### src/rtl/seq_multiplier.sv
// Sequential shift-add unsigned multiplier: WIDTH cycles from accept to a
// registered 2*WIDTH-bit product, with a start/busy/done handshake.
module seq_multiplier #(
    parameter int WIDTH = 16
) (
    input  logic               clk,
    input  logic               reset,
    input  logic               start,
    input  logic [WIDTH-1:0]   inputP,
    input  logic [WIDTH-1:0]   inputQ,
    output logic [2*WIDTH-1:0] product,
    output logic               productOverflow,
    output logic               busy,
    output logic               done
);

    localparam int CNT_W = $clog2(WIDTH) + 1;

    typedef enum logic {
        IDLE = 1'b0,
        RUN  = 1'b1
    } state_e;

    state_e             state_q, state_d;
    logic [WIDTH-1:0]   mcand_q, mcand_d;
    logic [WIDTH-1:0]   mplier_q, mplier_d;
    logic [2*WIDTH-1:0] acc_q, acc_d;
    logic [CNT_W-1:0]   count_q, count_d;
    logic [2*WIDTH-1:0] product_q, product_d;
    logic               overflow_q, overflow_d;
    logic               done_q, done_d;

    logic [2*WIDTH-1:0] partial;
    logic [2*WIDTH-1:0] acc_next;

    always_comb begin
        // NOTE: every signal gets a default first so no path through this block infers a latch.
        state_d    = state_q;
        mcand_d    = mcand_q;
        mplier_d   = mplier_q;
        acc_d      = acc_q;
        count_d    = count_q;
        product_d  = product_q;
        overflow_d = overflow_q;
        done_d     = 1'b0;

        partial  = {{WIDTH{1'b0}}, mcand_q} << count_q;
        acc_next = mplier_q[0] ? acc_q + partial : acc_q;

        unique case (state_q)
            IDLE: begin
                if (start) begin
                    mcand_d  = inputP;
                    mplier_d = inputQ;
                    acc_d    = '0;
                    count_d  = '0;
                    state_d  = RUN;
                end
            end
            RUN: begin
                acc_d    = acc_next;
                mplier_d = mplier_q >> 1;
                count_d  = count_q + 1'b1;
                // Last step: publish this cycle's sum directly so the result lands on the done edge.
                if (count_q == CNT_W'(WIDTH - 1)) begin
                    product_d  = acc_next;
                    overflow_d = |acc_next[2*WIDTH-1:WIDTH];
                    done_d     = 1'b1;
                    state_d    = IDLE;
                end
            end
            default: state_d = IDLE;
        endcase
    end

    always_ff @(posedge clk) begin
        // NOTE: state registers use non-blocking assignments so every flop samples pre-edge values.
        if (reset) begin
            state_q    <= IDLE;
            mcand_q    <= '0;
            mplier_q   <= '0;
            acc_q      <= '0;
            count_q    <= '0;
            product_q  <= '0;
            overflow_q <= 1'b0;
            done_q     <= 1'b0;
        end else begin
            state_q    <= state_d;
            mcand_q    <= mcand_d;
            mplier_q   <= mplier_d;
            acc_q      <= acc_d;
            count_q    <= count_d;
            product_q  <= product_d;
            overflow_q <= overflow_d;
            done_q     <= done_d;
        end
    end

    assign product         = product_q;
    assign productOverflow = overflow_q;
    assign busy            = (state_q == RUN);
    assign done            = done_q;

endmodule

### config.mk
export PLATFORM = asap7
export DESIGN_NAME = seq_multiplier
export DESIGN_NICKNAME = d
export VERILOG_FILES = /design/src/rtl/seq_multiplier.sv
export SDC_FILE = /design/constraint.sdc
export NUM_CORES = 1
export LEC_CHECK = 0
export ABC_AREA = 1
export BUFFER_PORTS_ARGS = -buffer_cell BUFx2_ASAP7_75t_R
export CORE_UTILIZATION = 40
export CORNER = TC
export CTS_CLUSTER_DIAMETER = 50
export CTS_CLUSTER_SIZE = 10
export DETAILED_ROUTE_END_ITERATION = 6
export HOLD_SLACK_MARGIN = 2.0
export PLACE_DENSITY = 0.61
export SLEW_MARGIN = 20
export SYNTH_ARGS = -nofsm -noshare
export SYNTH_HDL_FRONTEND = slang
export SYNTH_SLANG_ARGS = --single-unit
### constraint.sdc
# times in ps, capacitances in fF
create_clock -name clk -period 1210 [get_ports clk]
set_input_delay 121 -clock clk [delete_from_list [all_inputs] [get_ports clk]]
set_output_delay 121 -clock clk [all_outputs]
set_load 10 [all_outputs]
==> flow_summary_export.csv, run 1 <==
group,metric,value,unit
detailed_routing,routed_wl,3660,um
timing,setup_viol,0,
timing,setup_slack,452,ps
detailed_routing,drtIter0Drc,247,
synthesis,yosys_register_bits,104,
detailed_routing,first_pass_iters,4,
cells_and_area,fin_cells,1572,
flow_run,max_cap_viol_count,0,
setup_path,cp_max_fo,16,
timing,period_share,62.7,%
clock_network,path_clk_slew,33,ps
placement,dp_slack,461,ps
floorplanning,core_area,390,sq um
global_routing,grt_pass1_vias,10443,
synthesis,synth_top_cell_area_share,19.3,%
setup_path,cp_data_arrival_time,818,ps
timing,final_hold_viol_count,0,
synthesis,synth_area_leaders,"DFFHQNx1 19%, AOI21x1 13%, OAI21x1 10%, NOR2x1 10%, NAND2x1 7.8%",
clock_network,htreeDepth,3,
power,powerDensity,1430,mW/mm^2
placement,place_area,160,sq um
global_routing,track_usage,9.43,%
placement,hpwl,3040,um
clock_network,cts_sinks,104,
clock_network,insertion_delay,74,ps
synthesis,synthCells,1395,
setup_path,r2r_slack,452,ps
floorplanning,die_w,21.8,um
floorplanning,die_area,475,sq um
detailed_routing,wire_per_inst,2.33,um
synthesis,yosysWarnings,1,
floorplanning,die_h,21.8,um
clock_network,cts-root-buf,"BUFx4",
clock_network,numCtsBuffers,9,
synthesis,synth_cell_types,42,
synthesis,yosys.area.top_type,"DFFHQNx1",
power,ir_drop,0.000666,V
timing,tightest_slew,234,ps
global_routing,grt_pass1_wl,5670,um
synthesis,syn_avg_cell_area,0.112,sq um
timing,finClkSkew,6.85,ps
cells_and_area,syn_to_final_growth,3.83,%
cells_and_area,stdcell_area,163,sq um
synthesis,synth_common_cells,"193 x INVx1, 182 x NOR2x1, 171 x AOI21x1, 140 x NAND2x1, 140 x OAI21x1",
synthesis,async_reset_ff_share,0,%
timing,rsz0062_at_grt,"false",
global_routing,gr-total-overflow,0,
floorplanning,io_pins,70,
synthesis,synth_seq_area_share,19.3,%
floorplanning,rows,73,
cells_and_area,diodes,0,
timing,min_period,758,ps
floorplanning,initial_core_util,40.3,%
clock_network,cts.path.max_buffers,2,
clock_network,ctsHoldBuffers,0,
synthesis,yosysMostFrequentCell,"INVx1",
placement,dpl.cell_count,1554,
timing,setup_tns,0,ps
detailed_routing,viasPerCell,7.20,
detailed_routing,drc,0,
cells_and_area,fin_util,41.8,%
clock_network,post_cts_resize_count,0,
setup_path,critPathRequiredTime,1269,ps
global_routing,grt_max_degree,70,
timing,max_slew_margin,26.9,%
cells_and_area,drive_gt1_share,22.2,%
clock_network,postCtsSetupBuffers,0,
outcome,status,"completed",
synthesis,syn_area,157,sq um
synthesis,synth_flop_cell,"DFFHQNx1",
detailed_routing,via_count,11316,
setup_path,end_kind,"register",
cells_and_area,final_nets,1457,
power,power.leakage,151,nW
setup_path,critPathKind,"reg -> reg",
placement,io_buffer_count,69,
timing,drv_slew,0,
placement,gp_congestion,0.635,
timing,max_freq,1320,MHz
setup_path,critPathLaunchType,"register",
detailed_routing,ant_nets,0,
min_path,hold_class,"reg -> reg",
synthesis,synth_nets,1431,
clock_network,cts_tree,"done",
[power by group]
group	switching [mW]	internal, mW	leakage (nW)	total [mW]
clock	0.0411	0.0297	3.01	0.0707
sequential	0.00297	0.104	23.2	0.107
combinational	0.0354	0.0198	124	0.0553
[final cells by class]
class	count	area (sq um)
Clock buffer	12	1.68
Fill cell	2028	227
Clock inverter	4	0.729
Inverter	213	9.83
Sequential cell	104	30.4
Tap cell	146	4.26
Timing Repair Buffer	77	5.85
Multi-Input combinational cell	1016	110
[path summary, 6_finish.rpt]
path                            cells after the start                            to                startpoint
worst max-delay path                               19  productOverflow$_SDFFE_PP0P_   count_q[4]$_SDFFE_PP0P_
worst max register to register                     19  productOverflow$_SDFFE_PP0P_   count_q[4]$_SDFFE_PP0P_
worst min register to register                      1      product[25]$_SDFFE_PP0P_  product[25]$_SDFFE_PP0P_
worst min-delay path                                1      product[25]$_SDFFE_PP0P_  product[25]$_SDFFE_PP0P_
[cell usage in the layout (no fill, tap or decap), drive strengths merged, types with 4 or more instances in the layout]
| cell | n |
|---|---|
| AND3 | 24 |
| DFFHQN | 104 |
| OR3 | 4 |
| AOI21 | 171 |
| OA21 | 58 |
| XNOR2 | 4 |
| NAND3 | 28 |
| XOR2 | 38 |
| AND2 | 59 |
| BUF | 89 |
| NOR2 | 202 |
| OAI21 | 140 |
| AO221 | 9 |
| NAND2 | 155 |
| AO22 | 27 |
| OAI22 | 17 |
| AO21 | 60 |
| NOR3 | 13 |
| INV | 216 |
[registers in the layout, indices dropped and copies added (netlist names)]
| name | count |
|---|---|
| acc_q | 32 |
| product | 32 |
| mcand_q | 16 |
| mplier_q | 16 |
| count_q | 5 |
| busy | 1 |
| done | 1 |
| productOverflow | 1 |
[cells by family (layout without fill, tap and decap cells)]
logic type / after synthesis / after routing / synth area share, %
and+or+nand+nor: 488 / 488 / 30.6
xor gates and xnor gates: 42 / 42 / 4.30
AOI/OAI and AO/OA: 485 / 485 / 35.2
adders and majority gates: 1 / 1 / 0.130
buffers and inverters: 275 / 306 / 10.4
DFF: 104 / 104 / 19.3
[critical path, stage by stage, from the launching register on]
cell and delay, ps:
DFFHQNx1 113, INVx2 86, NOR2x1 78, INVx1 80, NOR2x1 44, INVx1 28, NAND3x1 15, NAND2x1 28
NOR2x1 34, NAND2x1 31, NOR2x1 30, NAND3x1 32, NAND3x1 15, NAND2x1 16, AOI21x1 19, NAND2x1 23
NOR2x1 15, NAND2x1 20, OAI21x1 13, AOI21x1 13
[stage by stage]
stage / hold slack (ps) / total power [mW]
floorplan: 51.8 / 0.162
global placement: 53.6 / 0.167
detailed placement: 53.4 / 0.167
CTS: 53.4 / 0.235
global route: 52.9 / 0.241
finish: 52.4 / 0.233
[metal layers]
layer | global-route usage [%] | vias to the layer above | wire, um
M1 | - | 4583 | -
M2 | 21.9 | 6198 | 1450
M3 | 19.5 | 438 | 1850
M4 | 1.53 | 97 | 241
M5 | 2.73 | 0 | 115
M6 | 0 | 0 | 0
M7 | 0 | - | 0
Power figures use the tool's default switching activity.
==> inputs of run 2 (changes only) <==
- ABC_AREA: 1 -> 0
- PLACE_DENSITY: 0.61 -> 0.64
- clock period: 1210 -> 660 ps (I/O delays scaled with it)
==> run 2 against run 1 <==
  * Cell area is 5.7% lower
  * Power grew 91%
  * Register-to-register slack got worse by 440 ps
  * Synthesized area is 6.8% lower
  * Synthesized cell count fell by 13%
  * Core utilization increased by 0.84 points
  * Non-clock buffer count increased by 16
  * First-iteration DRC count is 55% higher
  * Maximum frequency grew 18%
  * Clock skew grew 0.44 ps
  * Largest cell class unchanged
==> flow_summary_export.csv, run 2 <==
group,metric,value,unit
timing,rsz0062_at_grt,"false",
cells_and_area,final_common_cell,"DFFHQNx1",
global_routing,track_usage,9.52,%
detailed_routing,via_count,11710,
clock_network,cts_tree,"done",
timing,final_hold_viol_count,0,
floorplanning,die_h,21.1,um
floorplanning,io_pins,70,
clock_network,cts_sinks,104,
min_path,min_from,"inputP[14]",
detailed_routing,highest_layer,"M5",
timing,setup_tns,0,ps
placement,gp_congestion,0.625,
synthesis,synth_cell_types,47,
global_routing,gr-total-overflow,0,
placement,dpl.cell_count,1363,
clock_network,post_cts_resize_count,0,
timing,min_period,644,ps
synthesis,yosysWarnings,1,
floorplanning,initial_core_util,40.6,%
clock_network,path_clk_slew,34,ps
synthesis,synth_seq_area_share,20.7,%
cells_and_area,fin_cells,1381,
synthesis,yosysMostFrequentCell,"DFFHQNx1",
power,ir_drop,0.00139,V
detailed_routing,first_pass_iters,4,
setup_path,critPathSlowestCell,"DFFHQNx2",
synthesis,synth_nets,1246,
cells_and_area,syn_to_final_growth,5.08,%
power,powerDensity,2890,mW/mm^2
setup_path,critPathKind,"reg -> reg",
clock_network,cts.path.max_buffers,2,
setup_path,rr_startpoint,"count_q[1]$_SDFFE_PP0P_",
detailed_routing,ant_nets,0,
min_path,hold_class,"in -> reg",
setup_path,cp-startpoint,"count_q[1]$_SDFFE_PP0P_",
detailed_routing,wire_per_inst,2.62,um
global_routing,grt_max_degree,44,
setup_path,cpPeakStageDelay,64,ps
detailed_routing,m2_length,1490,um
flow_run,max_cap_viol_count,0,
power,power.leakage,148,nW
clock_network,insertion_delay,74,ps
setup_path,crit_buf_inv,1,
timing,max_slew_margin,47.2,%
timing,max_freq,1550,MHz
timing,drv_slew,0,
setup_path,cp_top_family,"simple AND/OR/NAND/NOR gates",
timing,finClkSkew,7.29,ps
setup_path,end_kind,"register",
timing,tightest_slew,169,ps
setup_path,critPathLaunchType,"register",
setup_path,critPathRequiredTime,731,ps
clock_network,postCtsSetupBuffers,0,
floorplanning,die_area,446,sq um
clock_network,ctsHoldBuffers,0,
cells_and_area,final_cell_mix,"103 x DFFHQNx1, 94 x INVx1, 84 x NAND2x1",
detailed_routing,m3_length,1760,um
placement,io_buffer_count,69,
synthesis,synth_area_leaders,"DFFHQNx1 21%, OA211x2 6.6%, XNOR2x2 5.0%, NAND2x1 5.0%, OA21x2 4.7%",
floorplanning,rows,70,
floorplanning,die_w,21.1,um
setup_path,cp_data_arrival_time,715,ps
outcome,status,"completed",
cells_and_area,drive_gt1_share,39.2,%
placement,hpwl,2840,um
cells_and_area,diodes,0,
global_routing,grt_pass1_wl,5490,um
detailed_routing,route.m4.wl,301,um
detailed_routing,drc,0,
timing,period_share,97.5,%
synthesis,syn_avg_cell_area,0.121,sq um
detailed_routing,drtIter0Drc,382,
synthesis,synth_common_cells,"104 x DFFHQNx1, 95 x INVx1, 84 x NAND2x1, 83 x OA211x2",
clock_network,numCtsBuffers,9,
timing,setup_viol,0,
setup_path,cp_max_fo,43,
synthesis,synth_top_cell_area_share,20.7,%
setup_path,path_cells,"BUFx10 -> AND2x2 -> OA211x2 -> NAND2x1 -> FAx1 -> OA211x2 -> OAI21x1 -> OAI22x1 -> AO221x1 -> AO22x1 -> AND4x1 -> OR5x1 -> AND5x1 -> OR5x1 -> OR4x1 -> AO21x1",
clock_network,cts-root-buf,"BUFx4",
synthesis,async_reset_ff_share,0,%
floorplanning,core_area,360,sq um
cells_and_area,final_nets,1272,
synthesis,synthCells,1210,
synthesis,syn_area,146,sq um
detailed_routing,routed_wl,3620,um
detailed_routing,viasPerCell,8.48,
synthesis,synth_flop_cell,"DFFHQNx1",
synthesis,yosys_register_bits,104,
cells_and_area,fin_util,42.7,%
clock_network,htreeDepth,3,
global_routing,grt_pass1_vias,10190,
synthesis,yosys.area.top_type,"DFFHQNx1",
-- run 2: cell types whose count changed after synthesis, moves of 26 or more --
| cell | delta |
|---|---|
| INVx1 | -98 |
| NOR2x1 | -123 |
| BUFx2 | +30 |
| XNOR2x2 | +42 |
| AND4x1 | +26 |
| OR3x1 | +63 |
| AND3x1 | +31 |
| OAI21x1 | -114 |
| XOR2x2 | -32 |
| AOI21x1 | -151 |
| OR2x2 | +46 |
| NAND2x1 | -56 |
| OA211x2 | +82 |
-- run 2: cells by family after synthesis --
logic type,count (synthesis),synth area share (%)
compound gates,408,35.9
xor+xnor,53,5.83
fa+ha+maj,15,1.40
buf+inv,175,7.27
flops,104,20.7
simple gates,455,28.9
-- run 2: layer usage --
metal | global-route usage (%) | up-vias
M1 | - | 4472
M2 | 23.1 | 6500
M3 | 19.1 | 676
M4 | 2.01 | 62
M5 | 1.87 | 0
M6 | 0 | 0
M7 | 0 | -
-- run 2: worst register-to-register path, stage by stage, from the launching register on --
cell and delay (ps):
DFFHQNx2 64, BUFx10 33, AND2x2 53, OA211x2 47, NAND2x1 23, FAx1 34, OA211x2 43, OAI21x1 20
OAI22x1 24, AO221x1 47, AO22x1 41, AND4x1 32, OR5x1 49, AND5x1 30, OR5x1 47, OR4x1 38
AO21x1 21
-- run 2: worst paths after layout --
check	depth (start not counted)	to	slack, ps
setup / recovery	16	productOverflow$_SDFFE_PP0P_	16
hold / removal	2	mcand_q[14]$_SDFFE_PP0P_	21
setup reg to reg	16	productOverflow$_SDFFE_PP0P_	16
hold reg to reg	1	product[7]$_SDFFE_PP0P_	51
-- run 2: through the flow --
stage,cell area (sq um),hold WS (ps),setup slack [ps],total power [mW]
after CTS,153,18.6,30.8,0.444
final,154,20.8,16.2,0.444
after global placement,151,51.9,39.5,0.336
after global routing,154,15.0,7.38,0.457
after detailed placement,151,52.1,35.1,0.337
after floorplan,146,50.5,76.7,0.322
-- run 2: cell type report --
cell class                      instances  area [sq um]
Inverter                               97          4.30
Timing Repair Buffer                   93          7.60
Fill cell                            1843           207
Tap cell                              140          4.08
Clock buffer                           11          1.43
Multi-Input combinational cell        931           105
Sequential cell                       104          30.3
Clock inverter                          5         0.642
-- run 2: power breakdown --
part / switching (mW) / total (mW) / internal (mW)
Sequential: 0.00561 / 0.198 / 0.192
Combinational: 0.0739 / 0.132 / 0.0579
Clock: 0.0692 / 0.114 / 0.0453
Total: 0.149 / 0.444 / 0.295
==> inputs of run 3 (changes only) <==
- BUFFER_PORTS_ARGS: -buffer_cell BUFx2_ASAP7_75t_R -> -buffer_cell BUFx4_ASAP7_75t_R
- SLEW_MARGIN: 20 -> default
==> run 3 against run 2 <==
  * Maximum frequency increased by 2.8%
  * Combinational power about the same
  * Routed wire length increased by 3.5%
  * Power increased by 8.3%
  * Global-route usage increased by 0.34 points
  * Critical path type unchanged
  * Sequential share of layout area decreased by 0.37 points
  * Flip-flop and latch count unchanged
  * Clock skew decreased by 1.2 ps
  * Critical path depth unchanged
  * Worst hold slack improved by 7.8 ps
  * Sequential power about the same
  * Critical endpoint unchanged
  * Cell count increased by 0.22%
==> flow_summary_export.csv, run 3 (synthesis gave the netlist of run 2 again) <==
group,metric,value,unit
cells_and_area,final_common_cell,"DFFHQNx1",
timing,setup_tns,0,ps
timing,tightest_slew,225,ps
cells_and_area,final_cell_mix,"103 x DFFHQNx1, 94 x INVx1, 84 x NAND2x1",
timing,drv_slew,0,
cells_and_area,diodes,0,
detailed_routing,ant_nets,0,
global_routing,grt_pass1_wl,5700,um
cells_and_area,fin_util,43.5,%
cells_and_area,drive_gt1_share,39.3,%
timing,max_freq,1600,MHz
outcome,status,"completed",
clock_network,postCtsSetupBuffers,0,
setup_path,r2r_end,"productOverflow$_SDFFE_PP0P_",
clock_network,numCtsBuffers,9,
setup_path,cpPeakStageDelay,63,ps
clock_network,cts-root-buf,"BUFx4",
clock_network,cts.path.max_buffers,2,
power,ir_drop,0.00169,V
clock_network,cts_sinks,104,
setup_path,critPathLaunchType,"register",
clock_network,cts_tree,"done",
setup_path,critPathKind,"reg -> reg",
detailed_routing,viasPerCell,8.59,
floorplanning,io_pins,70,
detailed_routing,first_pass_iters,4,
flow_run,max_cap_viol_count,0,
floorplanning,initial_core_util,40.6,%
clock_network,path_clk_slew,33,ps
global_routing,gr-total-overflow,0,
placement,io_buffer_count,69,
power,powerDensity,3070,mW/mm^2
detailed_routing,drtIter0Drc,280,
floorplanning,die_w,21.1,um
timing,setup_viol,0,
clock_network,htreeDepth,3,
timing,final_hold_viol_count,0,
setup_path,critPathRequiredTime,733,ps
clock_network,ctsHoldBuffers,0,
detailed_routing,routed_wl,3750,um
min_path,min_from,"inputP[13]",
detailed_routing,via_count,11894,
power,power.leakage,155,nW
min_path,whs_path_depth,2,
floorplanning,rows,70,
clock_network,post_cts_resize_count,0,
global_routing,grt_max_degree,57,
min_path,hold_class,"in -> reg",
timing,finClkSkew,6.11,ps
timing,rsz0062_at_grt,"false",
setup_path,cp_data_arrival_time,699,ps
detailed_routing,drc,0,
setup_path,r2r_slack,34,ps
floorplanning,core_area,360,sq um
clock_network,insertion_delay,73,ps
cells_and_area,syn_to_final_growth,7.07,%
min_path,holdPathEnd,"mcand_q[13]$_SDFFE_PP0P_",
timing,min_period,626,ps
placement,hpwl,2910,um
global_routing,track_usage,9.86,%
timing,period_share,94.9,%
setup_path,cp_max_fo,32,
detailed_routing,wire_per_inst,2.71,um
cells_and_area,final_nets,1275,
setup_path,rr_startpoint,"count_q[0]$_SDFFE_PP0P_",
setup_path,reg2regPathDepth,16,
timing,max_slew_margin,29.8,%
setup_path,critPathSlowestCell,"DFFHQNx1",
setup_path,path_cells,"BUFx3 -> NAND2x1 -> OA211x2 -> NAND2x1 -> FAx1 -> OA211x2 -> OAI21x1 -> OAI22x1 -> AO221x1 -> AO22x1 -> AND4x1 -> OR5x1 -> AND5x1 -> OR5x1 -> OR4x1 -> AO21x1",
setup_path,end_kind,"register",
placement,gp_congestion,0.637,
global_routing,grt_pass1_vias,10510,
floorplanning,die_h,21.1,um
floorplanning,die_area,446,sq um
-- run 3: changes by cell type in the layout (fill, tap and decap cells not counted) --
cell | before | now
BUFx2 | 70 | 0
BUFx4 | 9 | 78
BUFx3 | 17 | 23
INVx3 | 4 | 1
BUFx24 | 1 | 3
BUFx6f | 6 | 4
INVx6 | 0 | 2
BUFx10 | 1 | 0
BUFx4f | 0 | 1
CKINVDCx5p33 | 1 | 0
CKINVDCx6p67 | 0 | 1
INVx5 | 1 | 0
-- run 3: final cells by class --
class / count / area (sq um)
fill: 1862 / 204
multi-input combinational: 931 / 105
sequential: 104 / 30.3
timing repair buffer: 96 / 9.64
inverter: 97 / 4.30
tap: 140 / 4.08
clock buffer: 13 / 2.35
clock inverter: 3 / 0.583
-- run 3: power by group --
group | switching, mW | internal, mW
Combinational | 0.0750 | 0.0597
Clock | 0.0724 | 0.0762
Sequential | 0.00529 | 0.192
-- run 3: how the worst max path moves through the flow --
stage	startpoint	endpoint	slack, ps	cells past startpoint
3_5_place_dp	count_q[0]$_SDFFE_PP0P_	productOverflow$_SDFFE_PP0P_	45	16
4_1_cts	count_q[0]$_SDFFE_PP0P_	productOverflow$_SDFFE_PP0P_	41	16
5_1_grt	count_q[0]$_SDFFE_PP0P_	productOverflow$_SDFFE_PP0P_	14	16
2_1_floorplan	count_q[1]$_SDFFE_PP0P_	productOverflow$_SDFFE_PP0P_	77	16
6_report	count_q[0]$_SDFFE_PP0P_	productOverflow$_SDFFE_PP0P_	34	16
3_3_place_gp	count_q[1]$_SDFFE_PP0P_	productOverflow$_SDFFE_PP0P_	51	16
-- run 3: layer usage --
metal	share of wire (%)	routed length (um)	track usage, %	vias to the layer above
M4	9.3	349	2.62	86
M1	-	-	-	4478
M6	0	0	0	0
M2	39	1470	23.0	6613
M5	3.0	114	2.45	0
M3	48	1810	19.7	717
M7	0	0	0	-
-- run 3: worst max-delay path, delay by kind of cell (launching register included) --
| kind | cells | cell delay [ps] |
|---|---|---|
| AND/OR/NAND/NOR | 7 | 234 |
| AO/OA/AOI/OAI | 7 | 237 |
| adder cells (fa/ha/maj) | 1 | 34 |
| buffers and inverters | 1 | 48 |
| flip-flops | 1 | 63 |
-- run 3: metrics by stage --
stage | worst slack [ps] | cells | cell area (sq um) | power, mW | hold slack [ps]
CTS | 40.6 | 1384 | 157 | 0.482 | 25.8
detailed placement | 44.8 | 1368 | 154 | 0.340 | 52.2
finish | 33.5 | 1384 | 157 | 0.481 | 28.6
global route | 14.3 | 1384 | 157 | 0.494 | 23.4
floorplan | 76.7 | 1210 | 146 | 0.322 | 50.5
global placement | 50.6 | 1368 | 154 | 0.339 | 51.8
